### src/rtl/forward_hazard_unit.sv
// Forwarding-select and load-use/memory-hold controller for the 16-bit pipeline.
// Keeps a shadow of the EX/MEM and MEM/WB destinations and counts stall/forward cycles.
module forward_hazard_unit #(
  parameter int REG_BITS = 3,
  parameter int CNT_BITS = 16
) (
  input  logic                clock,
  input  logic                reset_n,
  input  logic [REG_BITS-1:0] rs_id,
  input  logic [REG_BITS-1:0] rt_id,
  input  logic                use_rt_id,
  input  logic [REG_BITS-1:0] rs_ex,
  input  logic [REG_BITS-1:0] rt_ex,
  input  logic [REG_BITS-1:0] rd_ex,
  input  logic                reg_write_ex,
  input  logic                mem_read_ex,
  input  logic                mem_busy,
  input  logic                clear_counts,
  output logic [1:0]          forwardA,
  output logic [1:0]          forwardB,
  output logic                stall,
  output logic                freeze,
  output logic [CNT_BITS-1:0] stall_count,
  output logic [CNT_BITS-1:0] fwd_count
);

  typedef enum logic [1:0] {
    RUN    = 2'd0,
    BUBBLE = 2'd1,
    FREEZE = 2'd2
  } stateT;

  stateT               state;
  stateT               nextState;
  logic [REG_BITS-1:0] exmemRd;
  logic [REG_BITS-1:0] memwbRd;
  logic                exmemWe;
  logic                memwbWe;
  logic                loadUse;
  logic                stallInt;
  logic                frozen;
  logic                anyForward;
  logic [1:0]          selA;
  logic [1:0]          selB;

  // EX/MEM wins over MEM/WB because it holds the younger result.
  function automatic logic [1:0] forwardSel(
    input logic [REG_BITS-1:0] src,
    input logic [REG_BITS-1:0] exRd,
    input logic                exWe,
    input logic [REG_BITS-1:0] wbRd,
    input logic                wbWe
  );
    logic [1:0] sel;
    sel = 2'b00;
    if (exWe && (exRd != '0) && (exRd == src)) begin
      sel = 2'b10;
    end else if (wbWe && (wbRd != '0) && (wbRd == src)) begin
      sel = 2'b01;
    end
    return sel;
  endfunction

  assign selA       = forwardSel(rs_ex, exmemRd, exmemWe, memwbRd, memwbWe);
  assign selB       = forwardSel(rt_ex, exmemRd, exmemWe, memwbRd, memwbWe);
  assign anyForward = (selA != 2'b00) || (selB != 2'b00);
  assign frozen     = (state == FREEZE);

  assign loadUse = mem_read_ex && reg_write_ex && (rd_ex != '0) &&
                   ((rd_ex == rs_id) || (use_rt_id && (rd_ex == rt_id)));

  always_comb begin
    nextState = state;
    stallInt  = 1'b0;
    case (state)
      RUN: begin
        if (mem_busy) begin
          nextState = FREEZE;
        end else if (loadUse) begin
          stallInt  = 1'b1;
          nextState = BUBBLE;
        end
      end
      BUBBLE:  nextState = mem_busy ? FREEZE : RUN;
      FREEZE:  nextState = mem_busy ? FREEZE : RUN;
      default: nextState = RUN;
    endcase
  end

  always_ff @(posedge clock) begin
    if (!reset_n) begin
      state <= RUN;
    end else begin
      state <= nextState;
    end
  end

  // The shadow pipeline only advances when the real pipeline does.
  always_ff @(posedge clock) begin
    if (!reset_n) begin
      exmemRd <= '0;
      exmemWe <= 1'b0;
      memwbRd <= '0;
      memwbWe <= 1'b0;
    end else if (!frozen && !mem_busy) begin
      exmemRd <= rd_ex;
      exmemWe <= reg_write_ex;
      memwbRd <= exmemRd;
      memwbWe <= exmemWe;
    end
  end

  always_ff @(posedge clock) begin
    if (!reset_n || clear_counts) begin
      stall_count <= '0;
      fwd_count   <= '0;
    end else begin
      if (stallInt && (stall_count != '1)) begin
        stall_count <= stall_count + CNT_BITS'(1);
      end
      if (anyForward && !frozen && (fwd_count != '1)) begin
        fwd_count <= fwd_count + CNT_BITS'(1);
      end
    end
  end

  assign forwardA = reset_n ? selA : 2'b00;
  assign forwardB = reset_n ? selB : 2'b00;
  assign stall    = reset_n && stallInt;
  assign freeze   = reset_n && frozen;

endmodule

### config.mk
export PLATFORM = ihp-sg13g2
export DESIGN_NAME = forward_hazard_unit
export DESIGN_NICKNAME = d
export VERILOG_FILES = /design/src/rtl/forward_hazard_unit.sv
export SDC_FILE = /design/constraint.sdc
export NUM_CORES = 1
export LEC_CHECK = 0
export BUFFER_PORTS_ARGS = -buffer_cell sg13g2_buf_1
export CORE_MARGIN = 20
export CORE_UTILIZATION = 50
export CTS_CLUSTER_DIAMETER = 150
export DETAILED_ROUTE_END_ITERATION = 12
export PLACE_DENSITY = 0.85
export SETUP_SLACK_MARGIN = 0.2
export SYNTH_ARGS = -nofsm -noshare
export SYNTH_HDL_FRONTEND = slang
export SYNTH_SLANG_ARGS = --single-unit
### constraint.sdc
create_clock -name clock -period 1.3 [get_ports clock]
set_clock_uncertainty 0.05 [all_clocks]
set_input_delay 0.13 -clock clock [delete_from_list [all_inputs] [get_ports clock]]
set_output_delay 0.13 -clock clock [all_outputs]
set_load 0.02 [all_outputs]
After elaboration in Yosys (flattened, before gate mapping)
Cells that the tools add are included.

storage, ports and cells
  logic and storage cells = 62
  bits in registers = 42
  input bits = 22
  output and inout port bits = 38

operators by class
  equal/unequal tests = 11
  reduce and logical (&&, ||, !) cells = 29
  $add $sub $neg = 2
  multiplexer cells = 13

operator list
  kind                   count
  $add 16x1->16 const B  2
  $ne 16x16->1 const B   2
  $eq 3x3->1             6
  $logic_and 1x1->1      16
  $mux 2                 7
  $reduce_bool 3->1      3
  $mux 1                 5
  $pmux 2 s2             1
  $reduce_bool 2->1      2
  $logic_not 1->1        3
  $logic_or 1x1->1       3
  $ne 3x3->1 const B     1
  $eq 2x1->1 const B     1
  $eq 2x2->1 const B     1
  $logic_not 2->1        1
  $reduce_or 2->1        1

Logic depth before layout (Yosys ltp)
Gate-level depths: netlist of run 1.

  depth after elaboration = 9
  depth in mapped cells = 7
  mapped depth without buffers = 5

Least setup slack after synthesis of run 1
OpenSTA, ideal clock, no wires.

  kind = reg2reg
  start = register fwd_count[3]
  end = register fwd_count[5]
  cell stages (with the launch flop) = 7
  data required time = 1.128 ns
  arrival = 1.176 ns
  period minus slack after synthesis = 1.348 ns
  path slack = -0.048 ns
  library setup time = 0.122 ns
  path buffers = 1
  cell sequence = dfrbpq_1 > nand4_1 > nor4_1 > a221oi_1 > buf_2 > o21ai_1 > mux2_1

between the ends
  word-level cells in the longest chain between the ends = 2
  elaborated cells on any way between the ends = 3
  classes of those cells = 1 x add/sub; 1 x eq/ne; 1 x reduce/logical

RTL lines
  item                                                                   RTL line  RTL
  from (decl)                                                            24        output logic [CNT_BITS-1:0] fwd_count
  from (signal assigned)                                                 122       fwd_count <= fwd_count + CNT_BITS'(1);
  parallel branches: the longest is 2 deep, another holds $add 16x1->16  --

Parallel ways; which one is timed is not known.
A chain may end at the register's enable or synchronous reset.

Worst setup path after layout of run 1
  start = register exmemRd[0]
  end = register fwd_count[7]

between the ends
  word-level cells in the longest chain between the ends = 8
  elaborated cells on any way between the ends = 13
  classes of those cells = 2 x eq/ne; 2 x mux; 9 x reduce/logical

RTL lines
  item                              RTL line  RTL
  from (decl)                       35        logic [REG_BITS-1:0] exmemRd;
  from (signal assigned)            106       exmemRd <= rd_ex;
  $reduce_bool 3->1                 56        if (exWe && (exRd != '0) && (exRd == src)) begin
  $logic_and 1x1->1 (2 in a row)    56
  $mux 2                            56
  $reduce_bool 2->1                 66        assign anyForward = (selA != 2'b00) || (selB != 2'b00);
  $logic_or 1x1->1 *                66
  $logic_and 1x1->1 * (2 in a row)  121       if (anyForward && !frozen && (fwd_count != '1)) begin

Every way passes the cells marked *; elsewhere a longest branch is shown, timed or not.

==> metrics.txt, run 1 <==
# TYPE chip_impl_metric gauge
chip_impl_metric{name="postRouteAntennaNets",unit=""} 0
chip_impl_metric{name="post_cts_clock_slew_at_the_launch_and_capture_registers_of_the_worst_setup_and_hold_paths",unit="ps"} 50
chip_impl_metric{name="n_tap_cell",unit=""} 0
chip_impl_metric{name="postSynthAreaPerCell",unit="um^2"} 16.2
chip_impl_metric{name="worstSkewPairLatency",unit="ps"} 220
chip_impl_metric{name="drv_fanout",unit=""} 0
chip_impl_info{name="synth_comb_area_leader",value="simple AND/OR/NAND/NOR gates"} 1
chip_impl_metric{name="wire_length_of_the_first_global_routing_pass",unit="mm"} 16.3
chip_impl_metric{name="fin_total_pwr",unit="mW"} 2.53
chip_impl_info{name="worst_hold_path_type",value="input port to flip-flop"} 1
chip_impl_metric{name="final_cells",unit=""} 466
chip_impl_metric{name="clock_sink_count",unit=""} 42
chip_impl_metric{name="hold_buffers",unit=""} 0
chip_impl_metric{name="pwr_density_cell",unit="mW/mm^2"} 398
chip_impl_metric{name="timing.final.crit_share",unit="%"} 98.8
chip_impl_metric{name="n_antenna_cell",unit=""} 0
chip_impl_metric{name="timing.fmax",unit="MHz"} 778
chip_impl_metric{name="gr-total-overflow",unit=""} 0
chip_impl_info{name="rsz0062_at_grt",value="yes"} 1
chip_impl_metric{name="yosys_warnings",unit=""} 1
chip_impl_metric{name="floorplan.die.height",unit="um"} 137
chip_impl_metric{name="initialDrtViolationCount",unit=""} 164
chip_impl_metric{name="flop_and_latch_count_out_of_synthesis",unit=""} 42
chip_impl_metric{name="detail_route.wl_per_cell",unit="um"} 22.2
chip_impl_info{name="timing.critical_path.from_type",value="flip-flop"} 1
chip_impl_info{name="tritoncts_clock_tree",value="built"} 1
chip_impl_metric{name="worst-endpoint-arrival",unit="ps"} 1340
chip_impl_metric{name="post-place-cells",unit=""} 416
chip_impl_metric{name="die_w",unit="um"} 137
chip_impl_metric{name="detail_route.vias_per_cell",unit=""} 5.48
chip_impl_metric{name="slew_violations",unit=""} 0
chip_impl_metric{name="cts_made_buffers",unit=""} 9
chip_impl_metric{name="sequential_cell_area_fraction_in_the_yosys_report",unit="%"} 43.8
chip_impl_metric{name="placementRows",unit=""} 24
chip_impl_metric{name="final_layout_size_suffix_gt1_share",unit="%"} 17.4
chip_impl_metric{name="number_of_global_route_vias_before_repair",unit=""} 2568
chip_impl_metric{name="max_slew_margin",unit="%"} 90.4
chip_impl_metric{name="synth_mux_area_share",unit="%"} 9.26
chip_impl_info{name="worst_setup_path_end_kind",value="flip-flop"} 1
chip_impl_metric{name="drt_wl_total",unit="mm"} 10.3
chip_impl_info{name="outcome",value="complete, no violations"} 1
chip_impl_metric{name="netlist_instances",unit=""} 291
chip_impl_metric{name="rrSetupSlack",unit="ps"} 20
chip_impl_metric{name="synth_area",unit="mm^2"} 0.00470
chip_impl_metric{name="cts.path.max_buffers",unit=""} 2
chip_impl_metric{name="design.final.nets",unit=""} 483
chip_impl_metric{name="timing_hold_violations_final",unit=""} 0
chip_impl_metric{name="cap_viol_max_count",unit=""} 0
chip_impl_metric{name="synthXorXnorAreaFrac",unit="%"} 5.87
chip_impl_metric{name="io_buf_count",unit=""} 59
chip_impl_metric{name="globalRouteTotalUtil",unit="%"} 7.52
chip_impl_info{name="timing_worst_setup_path_type",value="flip-flop to flip-flop"} 1
chip_impl_metric{name="fillCellCount",unit=""} 418
chip_impl_metric{name="area_delta_synth_final",unit="%"} 35.2
chip_impl_metric{name="timing.final.crit_period",unit="ps"} 1280
chip_impl_metric{name="timing_worst_slew_pin_value",unit="ps"} 240
chip_impl_metric{name="synth_simple_gate_area_share",unit="%"} 25.5
chip_impl_metric{name="routed-via-count",unit=""} 2553
chip_impl_metric{name="synth-compound-area-share",unit="%"} 11.6
chip_impl_metric{name="detail_route.first_pass.iterations",unit=""} 4
chip_impl_metric{name="core_area",unit="mm^2"} 0.00875
chip_impl_metric{name="floorplan.initialDensity",unit="%"} 53.7
chip_impl_info{name="clock-root-buffer",value="buf_4"} 1
chip_impl_metric{name="synth.distinct_cells",unit=""} 26
chip_impl_metric{name="leakage",unit="nW"} 183
chip_impl_metric{name="critPathMaxFanout",unit=""} 7
chip_impl_metric{name="dp.final_hpwl",unit="mm"} 7.66
chip_impl_metric{name="cts_htree_levels",unit=""} 3
chip_impl_metric{name="maximum_resistive_drop_on_vdd",unit="uV"} 3800
chip_impl_metric{name="gp_congestion",unit=""} 0.526
chip_impl_metric{name="ioPinCount",unit=""} 60
chip_impl_metric{name="grt_antenna_before_repair",unit=""} 0
chip_impl_metric{name="drc_errors_left",unit=""} 0
chip_impl_metric{name="grt_start_max_net_pins",unit=""} 9
chip_impl_metric{name="report.final.setup_viol",unit=""} 0
chip_impl_metric{name="die-area",unit="mm^2"} 0.0188
chip_impl_metric{name="cp.required",unit="ps"} 1350
==> layer usage <==
metal   track usage [%]  vias to the layer above  routed length (um)
Metal5                0                        -                  25
Metal4           0.0979                        3                 439
Metal3             10.1                       74                3760
Metal2             21.4                     1104                6110
Metal1                -                     1372                   -
==> per-stage QoR <==
stage	utilization (%)	hold slack (ps)	TNS (ps)	cell area (um^2)	setup slack, ps
after floorplan	-	162	0	5080	2.65
after global placement	65.0	240	0	5690	18.0
after detailed placement	65.0	244	-226	5690	-45.1
after CTS	71.2	8.99	0	6240	26.4
after global routing	72.6	32.3	-1040	6360	-68.8
final	72.6	31.7	0	6360	15.1
==> kinds of logic after synthesis <==
logic type | after synthesis
AOI/OAI and AO/OA | 49
xor gates and xnor gates | 19
buffers and inverters | 28
DFF | 42
muxes | 24
other | 1
and+or+nand+nor | 128
==> synth_stat cells <==
cell type  count  area share [%]
xnor2_1       19             5.9
and2_1        31             6.0
and4_1         5             1.5
buf_1          9             1.4
nand2_1        6            0.93
nand2b_1       3            0.58
nor3_1         7             1.4
nand4_1       10             2.3
o21ai_1       10             1.9
nand3b_1       2            0.54
nor4_1         1            0.23
buf_2          4            0.77
inv_1         15             1.7
nand3_1       22             4.2
and3_1         4             1.1
nor2_1        29             4.5
a21oi_1       17             3.3
nor2b_1        3            0.58
a21o_1        11             3.0
nor4_2         1            0.46
dfrbpq_1      42              44
tiehi          1            0.15
or3_1          3            0.81
mux2_1        24             9.3
a221oi_1      11             3.4
nor3_2         1            0.35
==> area by class of cell <==
class | instances | area [um^2] | share of cell area (%)
Multi-Input combinational cell | 220 | 2550 | 40.1
Sequential cell | 42 | 2100 | 33.1
Timing Repair Buffer | 131 | 1150 | 18.0
Tie cell | 42 | 305 | 4.80
Clock buffer | 10 | 138 | 2.17
Inverter | 15 | 83.5 | 1.31
Clock inverter | 6 | 32.7 | 0.514
==> cells in the final DEF, fill, tap and decap left out <==
cell	synthesis	layout
buf_1	9	108
a21o_2	0	2
nor4_2	1	2
nor2_1	29	24
nand3b_1	2	2
nand2_1	6	4
dfrbpq_2	0	26
a21o_1	11	9
a221oi_1	11	11
buf_2	4	11
mux2_1	24	24
inv_2	0	1
nand2b_1	3	3
nand3_1	22	22
and2_1	31	31
buf_4	0	13
o21ai_1	10	10
a21oi_1	17	12
nor2b_2	0	1
tiehi	1	42
or3_1	3	3
nor3_2	1	4
nor3_1	7	4
and4_1	5	5
nand2_2	0	2
and3_1	4	4
nor2_2	0	5
buf_8	0	9
nand4_1	10	10
xnor2_1	19	19
dfrbpq_1	42	16
a21oi_2	0	5
inv_1	15	20
nor2b_1	3	2
==> sequential cells by signal (all words and copies together), names as in the netlist <==
register     cells
memwbRd          3
stall_count     16
state            2
memwbWe          1
exmemWe          1
exmemRd          3
fwd_count       16
==> critical path, cell delays in order (launching register included) <==
cell	delay, ps
dfrbpq_2	220
xnor2_1	110
nand3_1	160
a21o_2	220
a221oi_1	210
mux2_1	200
==> path summary, 6_finish.rpt <==
kind | end | startpoint | depth (start not counted)
worst max-delay path | fwd_count[7]$_SDFFE_PP0P_ | exmemRd[0]$_SDFFE_PN0P_ | 5
worst min-delay path | state[1]$_SDFFE_PN0P_ | mem_busy | 3
worst max register to register | fwd_count[7]$_SDFFE_PP0P_ | exmemRd[0]$_SDFFE_PN0P_ | 5
worst min register to register | state[1]$_SDFFE_PN0P_ | state[0]$_SDFFE_PN0P_ | 1
==> report_power, final <==
part	internal, mW	total, mW	switching [mW]
registers	1.76	1.77	0.0106
logic	0.0845	0.180	0.0954
clock network	0.277	0.575	0.298
total	2.13	2.53	0.404
==> repair_timing <==
item	4_1_cts	5_1_grt
pin swaps	33	19
setup endpoints to repair	37	46
gates resized for setup	38	19
setup buffers	30	4
Power figures use the tool's default switching activity.
==> run 2, diff against run 1 <==
ABC_CLOCK_PERIOD_IN_PS = 1300   (was default)
CTS_BUF_LIST = sg13g2_buf_8   (was default)
==> run 2 against run 1 <==
  * Combinational power barely moved
  * Register-to-register slack better by 30 ps
  * Clock power rose by 53%
  * Sequential power is essentially flat
  * Flip-flop and latch count unchanged
  * Sequential share of layout area down 0.35 points
  * Design area rose by 1.1%
==> metrics.txt, run 2 (synthesis results as in run 1) <==
# TYPE chip_impl_metric gauge
chip_impl_info{name="outcome",value="complete, no violations"} 1
chip_impl_metric{name="r2r_cells",unit=""} 5
chip_impl_metric{name="ioPinCount",unit=""} 60
chip_impl_metric{name="critPathMaxFanout",unit=""} 7
chip_impl_metric{name="grt_start_max_net_pins",unit=""} 9
chip_impl_metric{name="worst-endpoint-arrival",unit="ps"} 1260
chip_impl_metric{name="max_slew_margin",unit="%"} 89.5
chip_impl_metric{name="post_cts_clock_slew_at_the_launch_and_capture_registers_of_the_worst_setup_and_hold_paths",unit="ps"} 30
chip_impl_info{name="layout.cells.most_common_list",value="109 x buf_1, 42 x tiehi, 31 x and2_1"} 1
chip_impl_metric{name="cts.path.max_buffers",unit=""} 2
chip_impl_metric{name="layout.area.seq",unit="mm^2"} 0.00210
chip_impl_metric{name="finalSetupTns",unit="ps"} 0
chip_impl_metric{name="leakage",unit="nW"} 182
chip_impl_metric{name="cap_viol_max_count",unit=""} 0
chip_impl_info{name="reg_top3",value="fwd_count (16), stall_count (16)"} 1
chip_impl_metric{name="report.final.setup_viol",unit=""} 0
chip_impl_info{name="worst_setup_path_end_kind",value="flip-flop"} 1
chip_impl_info{name="reg2reg_to",value="fwd_count[7]$_SDFFE_PP0P_"} 1
chip_impl_metric{name="gr-total-overflow",unit=""} 0
chip_impl_metric{name="min_path_cells",unit=""} 3
chip_impl_metric{name="maximum_resistive_drop_on_vdd",unit="uV"} 3290
chip_impl_metric{name="number_of_global_route_vias_before_repair",unit=""} 2551
chip_impl_metric{name="drc_errors_left",unit=""} 0
chip_impl_metric{name="wire_length_of_the_first_global_routing_pass",unit="mm"} 16.1
chip_impl_metric{name="placementRows",unit=""} 24
chip_impl_info{name="worst_hold_path_type",value="input port to flip-flop"} 1
chip_impl_metric{name="fin_total_pwr",unit="mW"} 2.84
chip_impl_metric{name="core_area",unit="mm^2"} 0.00875
chip_impl_metric{name="n_antenna_cell",unit=""} 0
chip_impl_metric{name="globalRouteTotalUtil",unit="%"} 7.58
chip_impl_metric{name="cts_htree_levels",unit=""} 3
chip_impl_info{name="worstHoldEndpoint",value="state[1]$_SDFFE_PN0P_"} 1
chip_impl_metric{name="detail_route.first_pass.iterations",unit=""} 4
chip_impl_metric{name="floorplan.initialDensity",unit="%"} 53.7
chip_impl_metric{name="cp.required",unit="ps"} 1310
chip_impl_metric{name="power_frac_comb",unit="%"} 6.3
chip_impl_metric{name="seq_power_share",unit="%"} 62.7
chip_impl_metric{name="cts_made_buffers",unit=""} 9
chip_impl_metric{name="io_buf_count",unit=""} 59
chip_impl_metric{name="final_layout_size_suffix_gt1_share",unit="%"} 17.0
chip_impl_metric{name="timing_hold_violations_final",unit=""} 0
chip_impl_metric{name="dpl-instance-area",unit="mm^2"} 0.00569
chip_impl_metric{name="n_tap_cell",unit=""} 0
chip_impl_metric{name="gp_congestion",unit=""} 0.526
chip_impl_metric{name="die-area",unit="mm^2"} 0.0188
chip_impl_metric{name="routed-via-count",unit=""} 2536
chip_impl_metric{name="fillCellCount",unit=""} 408
chip_impl_metric{name="grt_antenna_before_repair",unit=""} 0
chip_impl_metric{name="dp.final_hpwl",unit="mm"} 7.66
chip_impl_metric{name="power_switching",unit="mW"} 0.461
chip_impl_metric{name="hold-worst-slack",unit="ps"} 83.0
chip_impl_info{name="worst_r2r_startpoint",value="exmemRd[1]$_SDFFE_PN0P_"} 1
chip_impl_metric{name="timing_worst_slew_pin_value",unit="ps"} 263
chip_impl_info{name="hold_path.startpoint",value="mem_busy"} 1
chip_impl_metric{name="timing.final.crit_period",unit="ps"} 1260
chip_impl_metric{name="slew_violations",unit=""} 0
chip_impl_metric{name="design_internal_power",unit="mW"} 2.38
chip_impl_metric{name="power.share.switching",unit="%"} 16.2
chip_impl_metric{name="worstSkewPairLatency",unit="ps"} 180
chip_impl_metric{name="drv_fanout",unit=""} 0
chip_impl_metric{name="multi_input_area",unit="mm^2"} 0.00255
chip_impl_metric{name="die_w",unit="um"} 137
chip_impl_metric{name="share_clk_of_total_power",unit="%"} 31.0
chip_impl_metric{name="area_delta_synth_final",unit="%"} 36.6
chip_impl_info{name="rsz0062_at_grt",value="yes"} 1
chip_impl_metric{name="drt_wl_total",unit="mm"} 10.3
chip_impl_metric{name="pwr_density_cell",unit="mW/mm^2"} 442
chip_impl_metric{name="clock_sink_count",unit=""} 42
chip_impl_metric{name="design.final.nets",unit=""} 482
chip_impl_metric{name="timing.fmax",unit="MHz"} 796
chip_impl_info{name="clock-root-buffer",value="buf_8"} 1
chip_impl_metric{name="timing.final.crit_share",unit="%"} 96.6
chip_impl_info{name="timing.critical_path.from_type",value="flip-flop"} 1
chip_impl_metric{name="detail_route.wl_per_cell",unit="um"} 22.2
chip_impl_info{name="tritoncts_clock_tree",value="built"} 1
chip_impl_info{name="timing_worst_setup_path_type",value="flip-flop to flip-flop"} 1
chip_impl_info{name="mostFrequentLayoutCell",value="buf_1"} 1
chip_impl_metric{name="detail_route.vias_per_cell",unit=""} 5.45
chip_impl_metric{name="postRouteAntennaNets",unit=""} 0
chip_impl_metric{name="final_area",unit="mm^2"} 0.00642
chip_impl_metric{name="rrSetupSlack",unit="ps"} 40
chip_impl_metric{name="initialDrtViolationCount",unit=""} 161
chip_impl_metric{name="floorplan.die.height",unit="um"} 137
run 2: cell types whose count changed in the layout (fill, tap and decap cells not counted), sizes merged:
cell,delta
buf,-2
inv,+1
run 2: worst max path at each step:
| stage | from | end | cells past startpoint |
|---|---|---|---|
| final | exmemRd[1]$_SDFFE_PN0P_ | fwd_count[7]$_SDFFE_PP0P_ | 5 |
| after CTS | fwd_count[2]$_SDFFE_PP0P_ | fwd_count[2]$_SDFFE_PP0P_ | 7 |
| after global routing | state[1]$_SDFFE_PN0P_ | stall_count[3]$_SDFFE_PP0P_ | 7 |
| after detailed placement | rd_ex[2] | stall_count[8]$_SDFFE_PP0P_ | 8 |
| after global placement | rd_ex[2] | stall_count[7]$_SDFFE_PP0P_ | 7 |
| after floorplan | fwd_count[0]$_SDFFE_PP0P_ | fwd_count[14]$_SDFFE_PP0P_ | 5 |
run 2: timing repair:
item                                    in CTS  in global routing
setup buffers                               27                  6
gates cloned                                 0                  0
gates resized for setup                     33                 21
hold buffers                                 0                  0
endpoints found under the setup margin      37                 45
pin swaps                                   38                 26
run 2: area by class of cell:
| type | instances | area share (%) |
|---|---|---|
| clock inverters | 7 | 0.593 |
| multi-input cells | 220 | 39.7 |
| repair buffers | 130 | 17.6 |
| tie cells | 42 | 4.75 |
| inverters | 15 | 1.30 |
| flip-flops and latches | 42 | 32.8 |
| clock buffers | 9 | 3.31 |
run 2: stage by stage:
step / setup WS, ps / cells / utilization, %
after detailed placement: -45.1 / 416 / 65.0
after CTS: 38.7 / 459 / 71.4
after global routing: -57.8 / 465 / 73.4
after floorplan: 2.65 / 332 / -
after global placement: 18.0 / 416 / 65.0
final: 43.9 / 465 / 73.4
run 2: layer usage:
metal	global-route usage, %	vias to the layer above	routed length (um)
Metal1	-	1367	-
Metal2	21.0	1094	5960
Metal5	0	-	0
Metal4	0.0979	0	488
Metal3	10.5	75	3850
run 2: power by group through the flow:
| stage | clock network [mW] | logic, mW | registers [mW] |
|---|---|---|---|
| 4_1_cts | 0.899 | 0.161 | 1.78 |
| 2_1_floorplan | 0 | 0.103 | 1.79 |
| 5_1_grt | 0.950 | 0.198 | 1.78 |
| 3_5_place_dp | 0 | 0.151 | 1.79 |
| 3_3_place_gp | 0 | 0.145 | 1.79 |
| 6_report | 0.881 | 0.178 | 1.78 |
run 2: worst max-delay path: stages, from the launching register on:
cell and delay (ps):
dfrbpq_2 210, xnor2_1 110, nand3_1 160, a21o_2 200, a221oi_1 200, mux2_1 200
==> run 3, diff against run 2 <==
PLACE_DENSITY = default   (was 0.85)
PLACE_DENSITY_LB_ADDON = 0.2   (was default)
==> run 3 against run 2 <==
  * The flow now finishes with violations (setup timing)
  * Sequential power about the same
  * First-iteration DRC count up 20%
  * Total power is 1.4% higher
  * Routed wire length is 8.8% higher
  * Sequential share of layout area fell by 1.2 points
  * Design area is 3.6% higher
==> metrics.txt, run 3 (synthesis results as in run 1) <==
# TYPE chip_impl_metric gauge
chip_impl_metric{name="die-area",unit="mm^2"} 0.0188
chip_impl_metric{name="critPathMaxFanout",unit=""} 8
chip_impl_metric{name="area_delta_synth_final",unit="%"} 41.6
chip_impl_metric{name="core_area",unit="mm^2"} 0.00875
chip_impl_metric{name="n_antenna_cell",unit=""} 0
chip_impl_metric{name="power_switching",unit="mW"} 0.484
chip_impl_metric{name="route.metal4.wl",unit="um"} 492
chip_impl_metric{name="leakage",unit="nW"} 174
chip_impl_metric{name="power.share.switching",unit="%"} 16.8
chip_impl_metric{name="power_frac_comb",unit="%"} 7.2
chip_impl_metric{name="io_buf_count",unit=""} 59
chip_impl_info{name="cp_common_cell",value="buf_1"} 1
chip_impl_metric{name="layout.core_utilization",unit="%"} 76.1
chip_impl_metric{name="number_of_global_route_vias_before_repair",unit=""} 2629
chip_impl_metric{name="seq_power_share",unit="%"} 61.8
chip_impl_info{name="timing.critical_path.from_type",value="flip-flop"} 1
chip_impl_info{name="violations",value="setup timing"} 1
chip_impl_metric{name="clock_sink_count",unit=""} 42
chip_impl_info{name="rsz0062_at_grt",value="yes"} 1
chip_impl_metric{name="floorplan.initialDensity",unit="%"} 53.7
chip_impl_metric{name="cts_htree_levels",unit=""} 3
chip_impl_metric{name="timing.final.crit_period",unit="ps"} 1310
chip_impl_info{name="hold_path.startpoint",value="mem_busy"} 1
chip_impl_metric{name="hold-worst-slack",unit="ps"} 96.7
chip_impl_metric{name="slew_violations",unit=""} 0
chip_impl_info{name="worst_path_dominant_cell_family",value="buffers and inverters"} 1
chip_impl_metric{name="dp.final_hpwl",unit="mm"} 7.83
chip_impl_metric{name="timing_worst_slew_pin_value",unit="ps"} 239
chip_impl_metric{name="design_internal_power",unit="mW"} 2.40
chip_impl_metric{name="ioPinCount",unit=""} 60
chip_impl_metric{name="design.final.nets",unit=""} 502
chip_impl_metric{name="detail_route.wl_per_cell",unit="um"} 23.1
chip_impl_info{name="layout.cells.most_common_list",value="121 x buf_1, 42 x tiehi, 30 x and2_1"} 1
chip_impl_metric{name="initialDrtViolationCount",unit=""} 194
chip_impl_info{name="mostFrequentLayoutCell",value="buf_1"} 1
chip_impl_metric{name="routed-via-count",unit=""} 2699
chip_impl_metric{name="drt_wl_total",unit="mm"} 11.2
chip_impl_metric{name="route.metal3.wl",unit="mm"} 4.31
chip_impl_metric{name="drv_fanout",unit=""} 0
chip_impl_info{name="worst_setup_path_end_kind",value="flip-flop"} 1
chip_impl_metric{name="cts.path.max_buffers",unit=""} 2
chip_impl_info{name="tritoncts_clock_tree",value="built"} 1
chip_impl_metric{name="final_layout_size_suffix_gt1_share",unit="%"} 18.8
chip_impl_info{name="timing_worst_setup_path_type",value="flip-flop to flip-flop"} 1
chip_impl_metric{name="cap_viol_max_count",unit=""} 0
chip_impl_metric{name="cp.required",unit="ps"} 1310
chip_impl_metric{name="n_tap_cell",unit=""} 0
chip_impl_metric{name="maximum_resistive_drop_on_vdd",unit="uV"} 3080
chip_impl_metric{name="worst-endpoint-arrival",unit="ps"} 1320
chip_impl_metric{name="grt_antenna_before_repair",unit=""} 0
chip_impl_info{name="list_of_cells_traversed_by_the_critical_path",value="buf_1, nor3_2, nand3b_1, buf_1, a221oi_1, buf_2, o21ai_1, mux2_1"} 1
chip_impl_metric{name="placementRows",unit=""} 24
chip_impl_metric{name="fillCellCount",unit=""} 387
chip_impl_info{name="critPathLaunch",value="exmemRd[2]$_SDFFE_PN0P_"} 1
chip_impl_metric{name="detail_route.wirelength.metal2",unit="mm"} 6.41
chip_impl_metric{name="report.final.setup_viol",unit=""} 2
chip_impl_metric{name="detail_route.first_pass.iterations",unit=""} 4
chip_impl_metric{name="worstSkewPairLatency",unit="ps"} 170
chip_impl_metric{name="gr-total-overflow",unit=""} 0
chip_impl_info{name="worst_hold_path_type",value="input port to flip-flop"} 1
chip_impl_metric{name="critical_path.max_stage_delay",unit="ps"} 210
chip_impl_info{name="clock-root-buffer",value="buf_8"} 1
chip_impl_metric{name="finalWorstSetupSlack",unit="ps"} -10.1
chip_impl_metric{name="globalRouteTotalUtil",unit="%"} 7.76
chip_impl_metric{name="floorplan.die.height",unit="um"} 137
chip_impl_metric{name="die_w",unit="um"} 137
chip_impl_metric{name="critPathBufInv",unit=""} 3
chip_impl_metric{name="post_cts_clock_slew_at_the_launch_and_capture_registers_of_the_worst_setup_and_hold_paths",unit="ps"} 30
chip_impl_metric{name="drc_errors_left",unit=""} 0
chip_impl_metric{name="dp_worst_setup_slack",unit="ps"} -96.2
chip_impl_info{name="outcome",value="finished, violations left"} 1
chip_impl_metric{name="timing_hold_violations_final",unit=""} 0
chip_impl_metric{name="timing.final.crit_share",unit="%"} 101
chip_impl_metric{name="pwr_density_cell",unit="mW/mm^2"} 433
chip_impl_info{name="worst_r2r_startpoint",value="exmemRd[2]$_SDFFE_PN0P_"} 1
chip_impl_metric{name="gp_congestion",unit=""} 0.527
chip_impl_metric{name="cts_made_buffers",unit=""} 9
chip_impl_metric{name="grt_start_max_net_pins",unit=""} 9
chip_impl_info{name="cpMaxStageDelayCell",value="dfrbpq_2"} 1
chip_impl_metric{name="wire_length_of_the_first_global_routing_pass",unit="mm"} 16.8
chip_impl_metric{name="timing.fmax",unit="MHz"} 763
chip_impl_metric{name="max_slew_margin",unit="%"} 90.5
chip_impl_info{name="reg_top3",value="fwd_count (16), stall_count (16)"} 1
chip_impl_metric{name="detail_route.vias_per_cell",unit=""} 5.56
chip_impl_metric{name="share_clk_of_total_power",unit="%"} 31.0
chip_impl_metric{name="postRouteAntennaNets",unit=""} 0
==> run 3: area by class of cell <==
| type | count | area [um^2] | share of cell area [%] |
|---|---|---|---|
| Tie cell | 42 | 305 | 4.58 |
| Timing Repair Buffer | 150 | 1340 | 20.1 |
| Inverter | 15 | 81.6 | 1.23 |
| Clock buffer | 9 | 212 | 3.19 |
| Multi-Input combinational cell | 220 | 2580 | 38.8 |
| Sequential cell | 42 | 2100 | 31.6 |
| Clock inverter | 7 | 38.1 | 0.572 |
==> run 3: metrics by stage <==
stage                     instance area [um^2]  power [mW]  std cells  TNS, ps
after global placement                    5760        1.94        425     -144
final                                     6660        2.88        485    -20.1
after detailed placement                  5760        1.95        425    -1060
after global routing                      6660        2.97        485     -917
after CTS                                 6430        2.86        470        0
after floorplan                           5080        1.89        332        0
==> run 3: metal layers <==
| layer | global-route usage [%] | up-vias | part of all wire [%] |
|---|---|---|---|
| Metal5 | 0 | - | 0 |
| Metal3 | 10.7 | 92 | 38 |
| Metal4 | 0.196 | 0 | 4.4 |
| Metal1 | - | 1399 | - |
| Metal2 | 21.5 | 1208 | 57 |
==> run 3: final timing paths <==
| path | to | slack, ps | depth (start not counted) |
|---|---|---|---|
| min reg2reg | stall_count[15]$_SDFFE_PP0P_ | 270 | 2 |
| min | state[1]$_SDFFE_PN0P_ | 100 | 3 |
| max | fwd_count[2]$_SDFFE_PP0P_ | -10 | 8 |
| max reg2reg | fwd_count[2]$_SDFFE_PP0P_ | -10 | 8 |
==> run 3: worst reg2reg max path: stages, from the launching register on <==
cell      delay, ps
dfrbpq_2        210
buf_1            90
nor3_2          110
nand3b_1        120
buf_1            90
a221oi_1         40
buf_2           140
o21ai_1         160
mux2_1          200
==> run 3: power by group through the flow <==
stage | combinational, mW | clock (mW) | sequential, mW
after global placement | 0.152 | 0 | 1.79
after detailed placement | 0.158 | 0 | 1.79
after floorplan | 0.103 | 0 | 1.79
final | 0.206 | 0.893 | 1.78
after global routing | 0.227 | 0.962 | 1.78
after CTS | 0.181 | 0.903 | 1.78
==> run 3: what timing repair did <==
action	in CTS	in global routing
setup buffers	29	15
hold buffers	0	0
endpoints found under the setup margin	37	45
pin swaps	42	36
gates resized for setup	47	17
endpoints found under the hold margin	0	0
